--- config.mk ---
export PLATFORM = asap7
export DESIGN_NAME = cr16_regfile_mp
export DESIGN_NICKNAME = d
export VERILOG_FILES = /design/src/rtl/cr16_regfile_mp.sv
export SDC_FILE = /design/constraint.sdc
export NUM_CORES = 1
export LEC_CHECK = 0
export BUFFER_PORTS_ARGS = -buffer_cell BUFx2_ASAP7_75t_R
export CORE_MARGIN = 1.2
export CORE_UTILIZATION = 58
export CORNER = BC
export DETAILED_ROUTE_END_ITERATION = 8
export GPL_TIMING_DRIVEN = 0
export PLACE_DENSITY = 0.9
export SLEW_MARGIN = 20
export SYNTH_ARGS = -nofsm -noshare
export SYNTH_HDL_FRONTEND = slang
export SYNTH_SLANG_ARGS = --single-unit
--- constraint.sdc ---
# times in ps, capacitances in fF
create_clock -name I_CLK -period 220 [get_ports I_CLK]
set_input_delay 33 -clock I_CLK [delete_from_list [all_inputs] [get_ports I_CLK]]
set_output_delay 33 -clock I_CLK [all_outputs]
set_load 1 [all_outputs]
--- src/rtl/cr16_regfile_mp.sv ---
// rtl/cr16_regfile_mp.sv - multi-port CR16 register file with pending-write scoreboard
module cr16_regfile_mp #(
    parameter int P_REG_WIDTH  = 16,
    parameter int P_FILE_WIDTH = 16,
    parameter int P_READ_PORTS = 2,
    parameter int P_BYPASS     = 1,
    localparam int AW          = $clog2(P_FILE_WIDTH)
) (
    input  logic                    I_CLK,
    input  logic                    I_NRESET,
    input  logic                    I_WR_EN,
    input  logic [AW-1:0]           I_WR_ADDR,
    input  logic [P_REG_WIDTH-1:0]  I_WR_DATA,
    input  logic                    I_RSV_EN,
    input  logic [AW-1:0]           I_RSV_ADDR,
    input  logic [AW-1:0]           I_RD_ADDR   [P_READ_PORTS],
    output logic [P_REG_WIDTH-1:0]  O_RD_DATA   [P_READ_PORTS],
    output logic [P_READ_PORTS-1:0] O_RD_BUSY,
    output logic [P_FILE_WIDTH-1:0] O_BUSY_MASK,
    output logic                    O_RSV_OVERLAP,
    output logic [P_REG_WIDTH-1:0]  O_REG_DATA  [P_FILE_WIDTH]
);

    logic [P_REG_WIDTH-1:0]  regs [P_FILE_WIDTH];
    logic [P_FILE_WIDTH-1:0] busy;
    logic [P_FILE_WIDTH-1:0] busy_nxt;
    logic                    overlap;
    logic                    overlap_nxt;
    logic [P_READ_PORTS-1:0] fwd;

    always_ff @(posedge I_CLK or negedge I_NRESET) begin
        if (!I_NRESET) begin
            for (int i = 0; i < P_FILE_WIDTH; i++) begin
                regs[i] <= '0;
            end
        end else if (I_WR_EN) begin
            regs[I_WR_ADDR] <= I_WR_DATA;
        end
    end

    // A reserve in the same cycle as a retiring write belongs to a newer
    // instruction, so it takes priority over the clear.
    always_comb begin
        busy_nxt = busy;
        for (int i = 0; i < P_FILE_WIDTH; i++) begin
            if (I_RSV_EN && (I_RSV_ADDR == AW'(i))) begin
                busy_nxt[i] = 1'b1;
            end else if (I_WR_EN && (I_WR_ADDR == AW'(i))) begin
                busy_nxt[i] = 1'b0;
            end
        end
        overlap_nxt = I_RSV_EN & busy[I_RSV_ADDR] & ~(I_WR_EN & (I_WR_ADDR == I_RSV_ADDR));
    end

    always_ff @(posedge I_CLK or negedge I_NRESET) begin
        if (!I_NRESET) begin
            busy    <= '0;
            overlap <= 1'b0;
        end else begin
            busy    <= busy_nxt;
            overlap <= overlap_nxt;
        end
    end

    always_comb begin
        fwd = '0;
        for (int n = 0; n < P_READ_PORTS; n++) begin
            fwd[n]       = (P_BYPASS != 0) && I_WR_EN && (I_RD_ADDR[n] == I_WR_ADDR);
            O_RD_DATA[n] = fwd[n] ? I_WR_DATA : regs[I_RD_ADDR[n]];
            O_RD_BUSY[n] = fwd[n] ? 1'b0 : busy[I_RD_ADDR[n]];
        end
    end

    assign O_BUSY_MASK   = busy;
    assign O_RSV_OVERLAP = overlap;
    assign O_REG_DATA    = regs;

endmodule

# Yosys cells after proc, flatten, opt, wreduce, memory -nomap -nowiden

Index checks and enable logic that the tools add are counted.

Bits in registers: 273
Input port bits: 36
Output and inout bits: 307
Word-level logic and storage cells: 184

Magnitude comparators: 7
Eq/ne operators: 33
Muxes and demuxes: 51
Bitwise operators: 7
Reductions and logical operators: 53

Operator list:

| kind                                               | count |
|---|---|
| bitwise mux 256 bit                                | 1 |
| binary-select mux 16 bit (select 4 bit)            | 2 |
| 2-to-1 mux 16 bit                                  | 7 |
| demux 16 bit (select 4 bit)                        | 1 |
| == test 4 bit, second input constant               | 16 |
| 2-to-1 mux 1 bit                                   | 37 |
| logical AND 1 bit                                  | 35 |
| == test 4 x 3 -> 1 bit, second input constant      | 8 |
| nonzero test 2 bit                                 | 16 |
| == test 4 x 2 -> 1 bit, second input constant      | 4 |
| >= comparator 5 bit, second input constant         | 3 |
| < comparator 4 x 5 -> 1 bit, second input constant | 3 |
| NOT 4 -> 5 bit                                     | 3 |
| binary-select mux 1 bit (select 4 bit)             | 3 |
| == test 4 bit                                      | 3 |
| == test 4 x 1 -> 1 bit, second input constant      | 2 |
| zero test 4 bit                                    | 2 |
| < comparator 5 x 1 -> 1 bit, second input constant | 1 |
| bitwise AND 1 bit                                  | 3 |
| NOT 1 bit                                          | 1 |

# Depth between registers and ports, before layout

Gate-level depths: netlist of the first run.

Word-level depth: 6
Mapped depth: 8
Depth with buffers taken out: 5

# Least setup slack after synthesis of the first run

Ideal clock, no wire load.

Path type: input -> output
From: input I_RD_ADDR[4] (netlist bit)
To: output O_RD_DATA[20] (netlist bit)
Arrival: 165.8 ps
Path slack: 21.2 ps
Stages: 8
Path buffers: 3
Cell sequence: BUFx6f BUFx4f BUFx2 AND2x2 AO21x1 AOI221x1 AO32x1 OA21x2

RTL lines:

| what        | line | RTL |
|---|---|---|
| from (decl) | 16   | `input logic [AW-1:0] I_RD_ADDR [P_READ_PORTS],` |
| to (decl)   | 17   | `output logic [P_REG_WIDTH-1:0] O_RD_DATA [P_READ_PORTS],` |

==> results of run 1 <==
[logic make-up after synthesis]
family	Yosys count	synth area share, %
other	1	0.0165
buffers and inverters	494	10.9
xor gates and xnor gates	6	0.364
and+or+nand+nor	666	22.1
DFF	273	39.1
AOI/OAI and AO/OA	680	27.5
[through the flow]
step / instance area, µm² / worst slack, ps / utilization, % / std cells
final: 325 / -55.7 / 72.6 / 3056
after global routing: 325 / -57.6 / 72.6 / 3056
after global placement: 304 / -166 / 67.9 / 2869
after floorplan: 276 / 21.2 / - / 2392
after detailed placement: 305 / -39.8 / 68.1 / 2871
after CTS: 322 / -51.0 / 71.9 / 3026
[sequential cells by signal (all words and copies together), names as in the netlist]
signal and cells:
O_BUSY_MASK 16, O_REG_DATA 256, O_RSV_OVERLAP 1
[worst paths after layout]
kind / slack [ps] / depth (start not counted) / endpoint / startpoint
worst max-delay path: -56 / 7 / O_RD_DATA[2] / O_REG_DATA[98]
worst min-delay path: 2 / 3 / O_BUSY_MASK[14] / I_RSV_ADDR[3]
worst max register to register: 51 / 6 / O_RSV_OVERLAP / O_BUSY_MASK[7]
worst min register to register: 39 / 1 / O_BUSY_MASK[2] / O_BUSY_MASK[2]
max in group asynchronous: 130 / 4 / O_REG_DATA[197] / I_NRESET
min in group asynchronous: 3 / 4 / O_REG_DATA[17] / I_NRESET
[cells in the mapped netlist (all sizes together)]
library cell	count
XOR2	5
OA222	1
DFFASRHQN	273
AND4	3
AND2	65
BUF	201
AO21	302
OA31	1
OR2	17
AO32	15
OA21	54
XNOR2	1
INV	293
TIEHI	1
AOI221	15
NOR3	1
OAI22	16
AOI22	1
NOR2	229
OR3	67
AO22	3
OA33	30
AO221	3
NAND2	265
OA211	239
AND3	19
[report_power, final]
| part | leakage (nW) | internal (mW) | switching [mW] |
|---|---|---|---|
| registers | 32.1 | 2.26 | 0.540 |
| logic | 132 | 1.88 | 1.67 |
| clock network | 5.25 | 0.658 | 0.663 |
[area by class of cell]
cell class | count | area, µm² | share of cell area (%)
multi-input cells | 1352 | 132 | 40.6
inverters | 293 | 13.1 | 4.02
clock inverters | 4 | 0.306 | 0.0941
repair buffers | 483 | 38.7 | 11.9
flip-flops and latches | 273 | 103 | 31.8
clock buffers | 21 | 5.18 | 1.59
tie cells | 273 | 11.9 | 3.67
plain buffers | 201 | 16.0 | 4.90
well taps | 156 | 4.55 | 1.40
[worst reg2reg max path: stages, from the launching register on]
cell	delay (ps)
DFFASRHQNx1	53
BUFx3	23
NAND2x1	10
OA211x2	20
OR3x1	12
AND3x1	17
OA211x2	20
[per-layer routing]
metal | GRT usage [%] | wire [µm] | part of all wire, % | up-vias
M1 | - | - | - | 8334
M2 | 43.8 | 2400 | 23 | 13200
M3 | 39.7 | 4520 | 43 | 4169
M4 | 13.0 | 2640 | 25 | 821
M5 | 9.20 | 856 | 8.1 | 109
M6 | 0.273 | 92 | 0.87 | 8
M7 | 0.408 | 19 | 0.18 | -
[timing repair]
item	4_1_cts	5_1_grt
resized for setup	37	5
hold buffers	22	0
setup buffers	108	28
pin swaps	30	33
endpoints found under the hold margin	177	0
setup endpoints to repair	34	34
==> flow_metrics.py, run 1 <==
metrics = {
    "sta": {
        "skew_ps": 2.35,
        "final.min_clock_period_ps": 276,
        "max_freq_mhz": 3630,
        "period_share_pct": 125,
        "slew_viol_final": 0,
        "fin_ws_ps": -55.7,
        "timing.slew.headroom_pct": 22.1,
        "worst_slew_pin_slew_ps": 249,
        "setup_violations": 34,
        "grt_setup_unrepaired": "true",
        "setup_tns_ps": -1664,
        "whs_ps": 1.54,
        "hold_violations": 0,
    },
    "die": {
        "die_x_um": 23.8,
        "die-area_um2": 564,
        "fp.dieH_um": 23.8,
        "num_rows": 78,
        "initial_core_util_pct": 59.0,
        "coreArea_um2": 448,
        "io-pin-count": 343,
    },
    "placed_design": {
        "globalplace.congestion": 0.779,
        "numPortBuffers": 321,
        "hpwl_um": 7970,
    },
    "setup_path": {
        "slowest_delay_ps": 51,
        "cp.required_ps": 187,
        "path_cells": "BUFx3, NAND2x1, OA211x2, OA33x2, AO21x1, OA21x2, BUFx3",
        "endpoint_kind": "output pin",
        "critPathBufInv": 2,
        "slowest_stage": "DFFASRHQNx1",
        "startpoint_type": "flop",
        "crit_family": "compound AO/OA/AOI/OAI gates",
        "crit_arrival_ps": 243,
        "crit_top_cell": "BUFx3",
        "crit_fanout": 3,
        "crit_type": "flop to output pin",
    },
    "synth": {
        "yosysWarnings": 1,
        "synth.distinct_cells": 35,
        "netlist_instances": 2120,
        "synth_top_area_cell": "DFFASRHQNx1",
        "synth_seq_area_share_pct": 39.1,
        "synth.avg_cell_area_um2": 0.125,
        "synthTopCellsByArea": "DFFASRHQNx1, OA211x2, AO21x1",
        "synth_area_um2": 265,
        "synth_top_area_share_pct": 39.1,
        "ys_ff_latch": 273,
    },
    "final_layout": {
        "drive_above_1_share_pct": 39.4,
        "fill_cells": 2150,
        "antenna_cells": 0,
        "final_nets": 2928,
        "layout_commonest_cell": "BUFx2",
        "final_cell_mix": "BUFx2, AO21x1, INVx1",
        "area_delta_synth_final_pct": 23.0,
    },
    "run_status": {
        "violations": "negative setup slack",
        "outcome": "complete, but fails checks",
    },
    "cts": {
        "cts_made_buffers": 15,
        "cts.sinks": 273,
        "cts_tree": "built",
        "insertion_delay_ps": 66,
        "clkTransAtPathRegs_ps": 16,
        "cts-root-buf": "BUFx8",
        "htreeDepth": 1,
        "clockBufferDepth": 3,
    },
    "detailed_routing": {
        "routedWlPerCell_um": 3.45,
        "drtPass1Iterations": 5,
        "drt_iter0_drc": 988,
        "route.detailed.drc": 0,
        "via_per_inst": 8.71,
        "num_vias": 26600,
        "drt_wl_total_um": 10500,
        "ant_nets": 0,
    },
    "job": {
        "max_cap_violations": 0,
    },
    "global_route": {
        "grt_overflow": 0,
        "grt_pass1_wl_um": 14400,
        "grt_usage_pct": 21.3,
        "grt_pass1_vias": 22500,
        "grt_max_degree": 107,
    },
    "pwr": {
        "total_power_mw": 7.68,
        "power.leakage_nw": 170,
        "power_density_mw_per_mm2": 23600,
        "ir_drop_mv": 15.3,
    },
    "hold_path": {
        "hold_path.class": "input pin to flop",
    },
}
Power figures use the tool's default switching activity.
==> inputs of run 2 (changes only) <==
Clock period 220 ps to 316 ps, I/O delays scaled along.
==> run 2 against run 1 <==
  * The run now ends clean
  * Clock-buffer cell count unchanged
  * First-iteration DRC count down 7.0%
  * Combinational power down 40%
  * Clock skew down 1.3 ps
  * Die area unchanged
  * Non-clock buffer count down 158
  * Largest cell class unchanged
  * Highest routed layer unchanged
==> flow_metrics.py, run 2 (same netlist as run 1, synthesis figures left out) <==
metrics = {
    "setup_path": {
        "crit_type": "input pin to output pin",
        "crit_family": "buffers and inverters",
        "endpoint_kind": "output pin",
        "r2r-end": "O_RSV_OVERLAP",
        "slowest_stage": "BUFx2",
        "r2r_start": "O_BUSY_MASK[3]",
        "startpoint_type": "input pin",
        "rrSetupSlack_ps": 151,
        "critPathBufInv": 6,
        "crit_top_cell": "BUFx2",
        "crit_arrival_ps": 253,
        "crit_fanout": 10,
        "rr_worst_depth": 5,
        "path_cells": "BUFx2, BUFx3, INVx2, BUFx2, BUFx2, OR3x1, AO32x1, OA21x2, BUFx2",
        "cp.required_ps": 269,
        "slowest_delay_ps": 32,
    },
    "pwr": {
        "ir_drop_mv": 11.0,
        "power.leakage_nw": 158,
        "power_density_mw_per_mm2": 16300,
        "total_power_mw": 5.06,
    },
    "detailed_routing": {
        "drt_iter0_drc": 919,
        "drt_wl_total_um": 10100,
        "routedWlPerCell_um": 3.49,
        "route.detailed.drc": 0,
        "ant_nets": 0,
        "num_vias": 25600,
        "drtPass1Iterations": 7,
        "via_per_inst": 8.82,
    },
    "hold_path": {
        "hold_path.class": "input pin to flop",
        "hp-start": "I_WR_DATA[7]",
        "holdPathEnd": "O_REG_DATA[215]",
        "hold_path_depth": 2,
    },
    "placed_design": {
        "dp_worst_setup_slack_ps": 27.4,
        "globalplace.congestion": 0.779,
        "hpwl_um": 7970,
        "numPortBuffers": 321,
        "dp_cells": 2871,
    },
    "sta": {
        "skew_ps": 1.02,
        "worst_slew_pin_slew_ps": 230,
        "max_freq_mhz": 3330,
        "period_share_pct": 95.1,
        "slew_viol_final": 0,
        "fin_ws_ps": 15.4,
        "timing.slew.headroom_pct": 28.2,
        "hold_violations": 0,
        "final.min_clock_period_ps": 301,
        "setup_violations": 0,
        "grt_setup_unrepaired": "false",
        "whs_ps": 2.69,
    },
    "final_layout": {
        "fill_cells": 2318,
        "drive_above_1_share_pct": 35.5,
        "antenna_cells": 0,
        "final_nets": 2770,
        "final_cell_mix": "BUFx2, AO21x1, INVx1",
        "largest_reg_flops": 256,
        "area_delta_synth_final_pct": 17.5,
        "layout_commonest_cell": "BUFx2",
        "final_cells": 2898,
    },
    "cts": {
        "clockBufferDepth": 3,
        "cts.sinks": 273,
        "cts-root-buf": "BUFx8",
        "clkTransAtPathRegs_ps": 24,
        "ctsResizeCount": 0,
        "cts_setup_buffers": 0,
        "htreeDepth": 1,
        "insertion_delay_ps": 67,
        "cts_made_buffers": 15,
        "cts_tree": "built",
    },
    "global_route": {
        "grt_overflow": 0,
        "grt_pass1_vias": 21500,
        "grt_usage_pct": 20.4,
        "grt_max_degree": 107,
        "grt_pass1_wl_um": 13800,
    },
    "die": {
        "fp.dieH_um": 23.8,
        "coreArea_um2": 448,
        "io-pin-count": 343,
        "die-area_um2": 564,
        "num_rows": 78,
        "die_x_um": 23.8,
        "initial_core_util_pct": 59.0,
    },
    "run_status": {
        "outcome": "finished clean",
    },
    "job": {
        "max_cap_violations": 0,
    },
}
==> run 2: layer usage <==
metal,routed length (µm),up-vias,GRT usage [%]
M3,4310,3856,38.0
M4,2450,805,11.8
M5,802,127,8.51
M6,110,23,0.273
M2,2420,12700,43.2
M1,-,8018,-
M7,25,-,0.189
==> run 2: cell type report <==
cell class | count | area [µm²] | area share (%)
Multi-Input combinational cell | 1352 | 132 | 42.5
Tie cell | 273 | 11.9 | 3.84
Inverter | 293 | 12.9 | 4.16
Tap cell | 156 | 4.55 | 1.46
Clock buffer | 21 | 5.18 | 1.67
Timing Repair Buffer | 325 | 24.3 | 7.82
Sequential cell | 273 | 103 | 33.3
Clock inverter | 4 | 0.306 | 0.0985
Buffer | 201 | 16.0 | 5.13
==> run 2: worst max path at each step <==
stage                         from         endpoint  slack, ps  depth (start not counted)
global placement          I_NRESET  O_REG_DATA[197]        -84                          1
CTS                 O_REG_DATA[67]    O_RD_DATA[19]         22                          6
finish                I_RD_ADDR[7]    O_RD_DATA[26]         15                          9
global route        O_REG_DATA[67]    O_RD_DATA[19]         17                          6
floorplan             I_RD_ADDR[4]    O_RD_DATA[20]         88                          8
detailed placement    I_RD_ADDR[7]    O_RD_DATA[16]         27                          9
==> run 2: power by group <==
group          switching [mW]  internal, mW  total, mW
combinational            1.02          1.10       2.12
sequential              0.447          1.58       2.02
clock                   0.461         0.458      0.919
==> run 2: timing repair <==
action | 4_1_cts | 5_1_grt
endpoints found under the setup margin | 0 | 0
hold buffers | 1 | 1
hold endpoints to repair | 70 | 3
==> run 2: stage by stage <==
step / util (%) / instance area [µm²] / TNS (ps)
after floorplan: - / 276 / 0
after global placement: 67.9 / 304 / -17296
after detailed placement: 68.1 / 305 / 0
after CTS: 69.3 / 311 / 0
after global routing: 69.4 / 311 / 0
final: 69.4 / 311 / 0
==> run 2: worst reg2reg max path: cells and delay by family (launching register included) <==
kind / cells / stage delay [ps]
AO/OA/AOI/OAI: 2 / 42
flip-flops: 1 / 62
AND/OR/NAND/NOR: 3 / 49
==> inputs of run 3 (changes only) <==
Settings changed: ABC_AREA set to 1, CORE_UTILIZATION 58 to 37, PLACE_DENSITY 0.9 to 0.65, SLEW_MARGIN 20 to 10.
==> run 3 against run 2 <==
  * Sequential share of layout area down 2.8 points
  * Clock power up 9.9%
  * Worst setup slack better by 15 ps
  * Via count up 2.9%
  * Wire length up 15%
  * Final cell count up 11%
  * Clock skew up 4.0 ps
  * Cell area up 9.0%
  * Critical path depth unchanged
==> flow_metrics.py, run 3 <==
metrics = {
    "detailed_routing": {
        "ant_nets": 0,
        "drt_iter0_drc": 454,
        "drtPass1Iterations": 4,
        "routedWlPerCell_um": 3.62,
        "via_per_inst": 8.16,
        "route.detailed.drc": 0,
        "num_vias": 26300,
        "drt_wl_total_um": 11700,
    },
    "global_route": {
        "grt_pass1_wl_um": 15800,
        "grt_usage_pct": 14.7,
        "grt_overflow": 0,
        "grt_pass1_vias": 21800,
        "grt_max_degree": 95,
    },
    "final_layout": {
        "fill_cells": 4107,
        "area_delta_synth_final_pct": 17.9,
        "antenna_cells": 0,
        "drive_above_1_share_pct": 27.7,
        "final_nets": 2992,
        "final_cell_area_um2": 339,
        "final_cell_mix": "BUFx2, AO21x1, INVx1",
        "largest_reg_flops": 256,
        "layout_commonest_cell": "BUFx2",
    },
    "setup_path": {
        "crit_fanout": 10,
        "path_cells": "BUFx2, INVx2, BUFx2, BUFx2, OAI21x1, AOI21x1, NAND2x1, AOI21x1, BUFx2",
        "endpoint_kind": "output pin",
        "slowest_stage": "BUFx2",
        "crit_family": "buffers and inverters",
        "slowest_delay_ps": 34,
        "startpoint_type": "input pin",
        "critPathBufInv": 5,
        "crit_top_cell": "BUFx2",
        "crit_type": "input pin to output pin",
        "crit_arrival_ps": 238,
        "cp.required_ps": 269,
    },
    "pwr": {
        "power.leakage_nw": 161,
        "ir_drop_mv": 5.19,
        "power_density_mw_per_mm2": 13600,
        "switching_share_pct": 40.5,
        "internal_power_mw": 2.73,
        "comb_power_share_pct": 42.9,
        "p_seq_share_pct": 35.1,
        "p_sw_mw": 1.86,
        "clockPowerShare_pct": 22.1,
    },
    "synth": {
        "yosys-top-cells-count": "AO21x1, INVx1, NOR2x1",
        "synth_area_um2": 287,
        "synth_top_area_cell": "DFFASRHQNx1",
        "ys.flop_type": "DFFASRHQNx1",
        "synth.avg_cell_area_um2": 0.124,
        "netlist_instances": 2327,
        "synthTopCellsByArea": "DFFASRHQNx1, AO21x1, AOI21x1",
        "yosysWarnings": 1,
        "yosysMostFrequentCell": "AO21x1",
        "postSynth.asyncResetShare_pct": 100,
        "synth_top_area_share_pct": 36.0,
        "ys_ff_latch": 273,
        "synth.distinct_cells": 30,
        "synth_seq_area_share_pct": 36.0,
    },
    "cts": {
        "cts_made_buffers": 16,
        "clkTransAtPathRegs_ps": 16,
        "clockBufferDepth": 3,
        "cts-root-buf": "BUFx8",
        "cts_setup_buffers": 0,
        "cts_tree": "built",
        "ctsResizeCount": 0,
        "insertion_delay_ps": 67,
        "cts.sinks": 273,
        "htreeDepth": 1,
    },
    "die": {
        "initial_core_util_pct": 37.5,
        "die_x_um": 30.3,
        "coreArea_um2": 766,
        "num_rows": 102,
        "fp.dieH_um": 30.3,
        "io-pin-count": 343,
        "die-area_um2": 917,
    },
    "job": {
        "max_cap_violations": 0,
    },
    "sta": {
        "period_share_pct": 90.4,
        "setup_violations": 0,
        "worst_slew_pin_slew_ps": 285,
        "final.min_clock_period_ps": 286,
        "setup_tns_ps": 0,
        "hold_violations": 0,
        "grt_setup_unrepaired": "false",
        "skew_ps": 4.98,
        "timing.slew.headroom_pct": 10.9,
        "max_freq_mhz": 3500,
        "slew_viol_final": 0,
    },
    "run_status": {
        "outcome": "finished clean",
    },
    "placed_design": {
        "numPortBuffers": 333,
        "hpwl_um": 9270,
        "place_area_um2": 332,
        "globalplace.congestion": 0.702,
    },
    "hold_path": {
        "hold_path.class": "input pin to async pin",
    },
}
-- run 3: cell types whose count changed in the layout (fill, tap and decap cells not counted), moves of 23 or more --
| cell | previous run | this run |
|---|---|---|
| OA211x2 | 239 | 0 |
| OA33x2 | 30 | 0 |
| BUFx3 | 34 | 57 |
| AO21x1 | 302 | 363 |
| AND2x2 | 64 | 36 |
| AOI21x1 | 0 | 267 |
| OAI21x1 | 0 | 109 |
| BUFx2 | 477 | 433 |
| OA21x2 | 54 | 192 |
| NAND2x1 | 265 | 230 |
| NOR2x1 | 229 | 296 |
| OR3x1 | 66 | 0 |
-- run 3: area by class of cell --
cell class | count | area, µm² | share of cell area, %
tap | 256 | 7.46 | 2.20
sequential | 273 | 103 | 30.5
timing repair buffer | 339 | 25.5 | 7.53
multi-input combinational | 1561 | 154 | 45.5
buffer | 187 | 16.3 | 4.82
tie | 273 | 11.9 | 3.52
clock buffer | 22 | 5.74 | 1.70
clock inverter | 6 | 0.729 | 0.215
inverter | 305 | 13.5 | 3.99
-- run 3: tightest hold or removal path: stages --
cell and delay (ps):
BUFx2 11, BUFx6f 14, BUFx16f 18
-- run 3: layer usage --
metal	GRT usage, %	wire length [µm]	vias up	part of all wire [%]
M1	-	-	8477	-
M2	32.4	3770	14500	32
M3	28.9	5430	2912	46
M4	6.76	1950	406	17
M5	3.62	487	15	4.2
M6	0.0267	17	9	0.15
M7	0.295	27	-	0.23
-- run 3: cells by family after synthesis --
| family | Yosys count | synth area share (%) |
|---|---|---|
| buffers and inverters | 492 | 10.4 |
| AND/OR/NAND/NOR | 595 | 18.8 |
| flip-flops | 273 | 36.0 |
| XOR/XNOR | 11 | 0.644 |
| AO/OA/AOI/OAI | 955 | 34.2 |
| other | 1 | 0.0152 |
-- run 3: worst paths after layout --
| kind | start | end | slack [ps] | cells after the start |
|---|---|---|---|---|
| worst max-delay path | I_RD_ADDR[0] | O_RD_DATA[4] | 30 | 9 |
| worst min register to register | O_REG_DATA[52] | O_REG_DATA[52] | 53 | 2 |
| max in group asynchronous | I_NRESET | O_REG_DATA[234] | 217 | 3 |
| worst min-delay path | I_NRESET | O_REG_DATA[150] | 5 | 3 |
| worst max register to register | O_BUSY_MASK[11] | O_RSV_OVERLAP | 187 | 5 |
| min in group I_CLK | I_RSV_EN | O_RSV_OVERLAP | 8 | 4 |
-- run 3: power groups by stage --
stage / clock [mW] / combinational [mW] / sequential (mW)
floorplan: 0 / 1.28 / 1.59
global placement: 0 / 1.93 / 1.64
detailed placement: 0 / 1.95 / 1.63
CTS: 1.01 / 1.96 / 1.61
global route: 1.05 / 2.04 / 1.62
finish: 1.01 / 1.97 / 1.61
-- run 3: what timing repair did --
item,4_1_cts,5_1_grt
endpoints found under the setup margin,0,0
hold endpoints to repair,36,0
hold buffers,3,0
-- run 3: through the flow --
| step | setup WS (ps) | hold WS (ps) | std cells | power [mW] | util (%) |
|---|---|---|---|---|---|
| after floorplan | 111 | 30.5 | 2599 | 2.88 | - |
| after global placement | -116 | 52.7 | 3188 | 3.57 | 43.2 |
| after detailed placement | 40.0 | 48.8 | 3191 | 3.58 | 43.4 |
| after CTS | 39.9 | 2.96 | 3222 | 4.57 | 44.2 |
| after global routing | 30.6 | 4.42 | 3222 | 4.71 | 44.2 |
| final | 30.3 | 4.53 | 3222 | 4.59 | 44.2 |
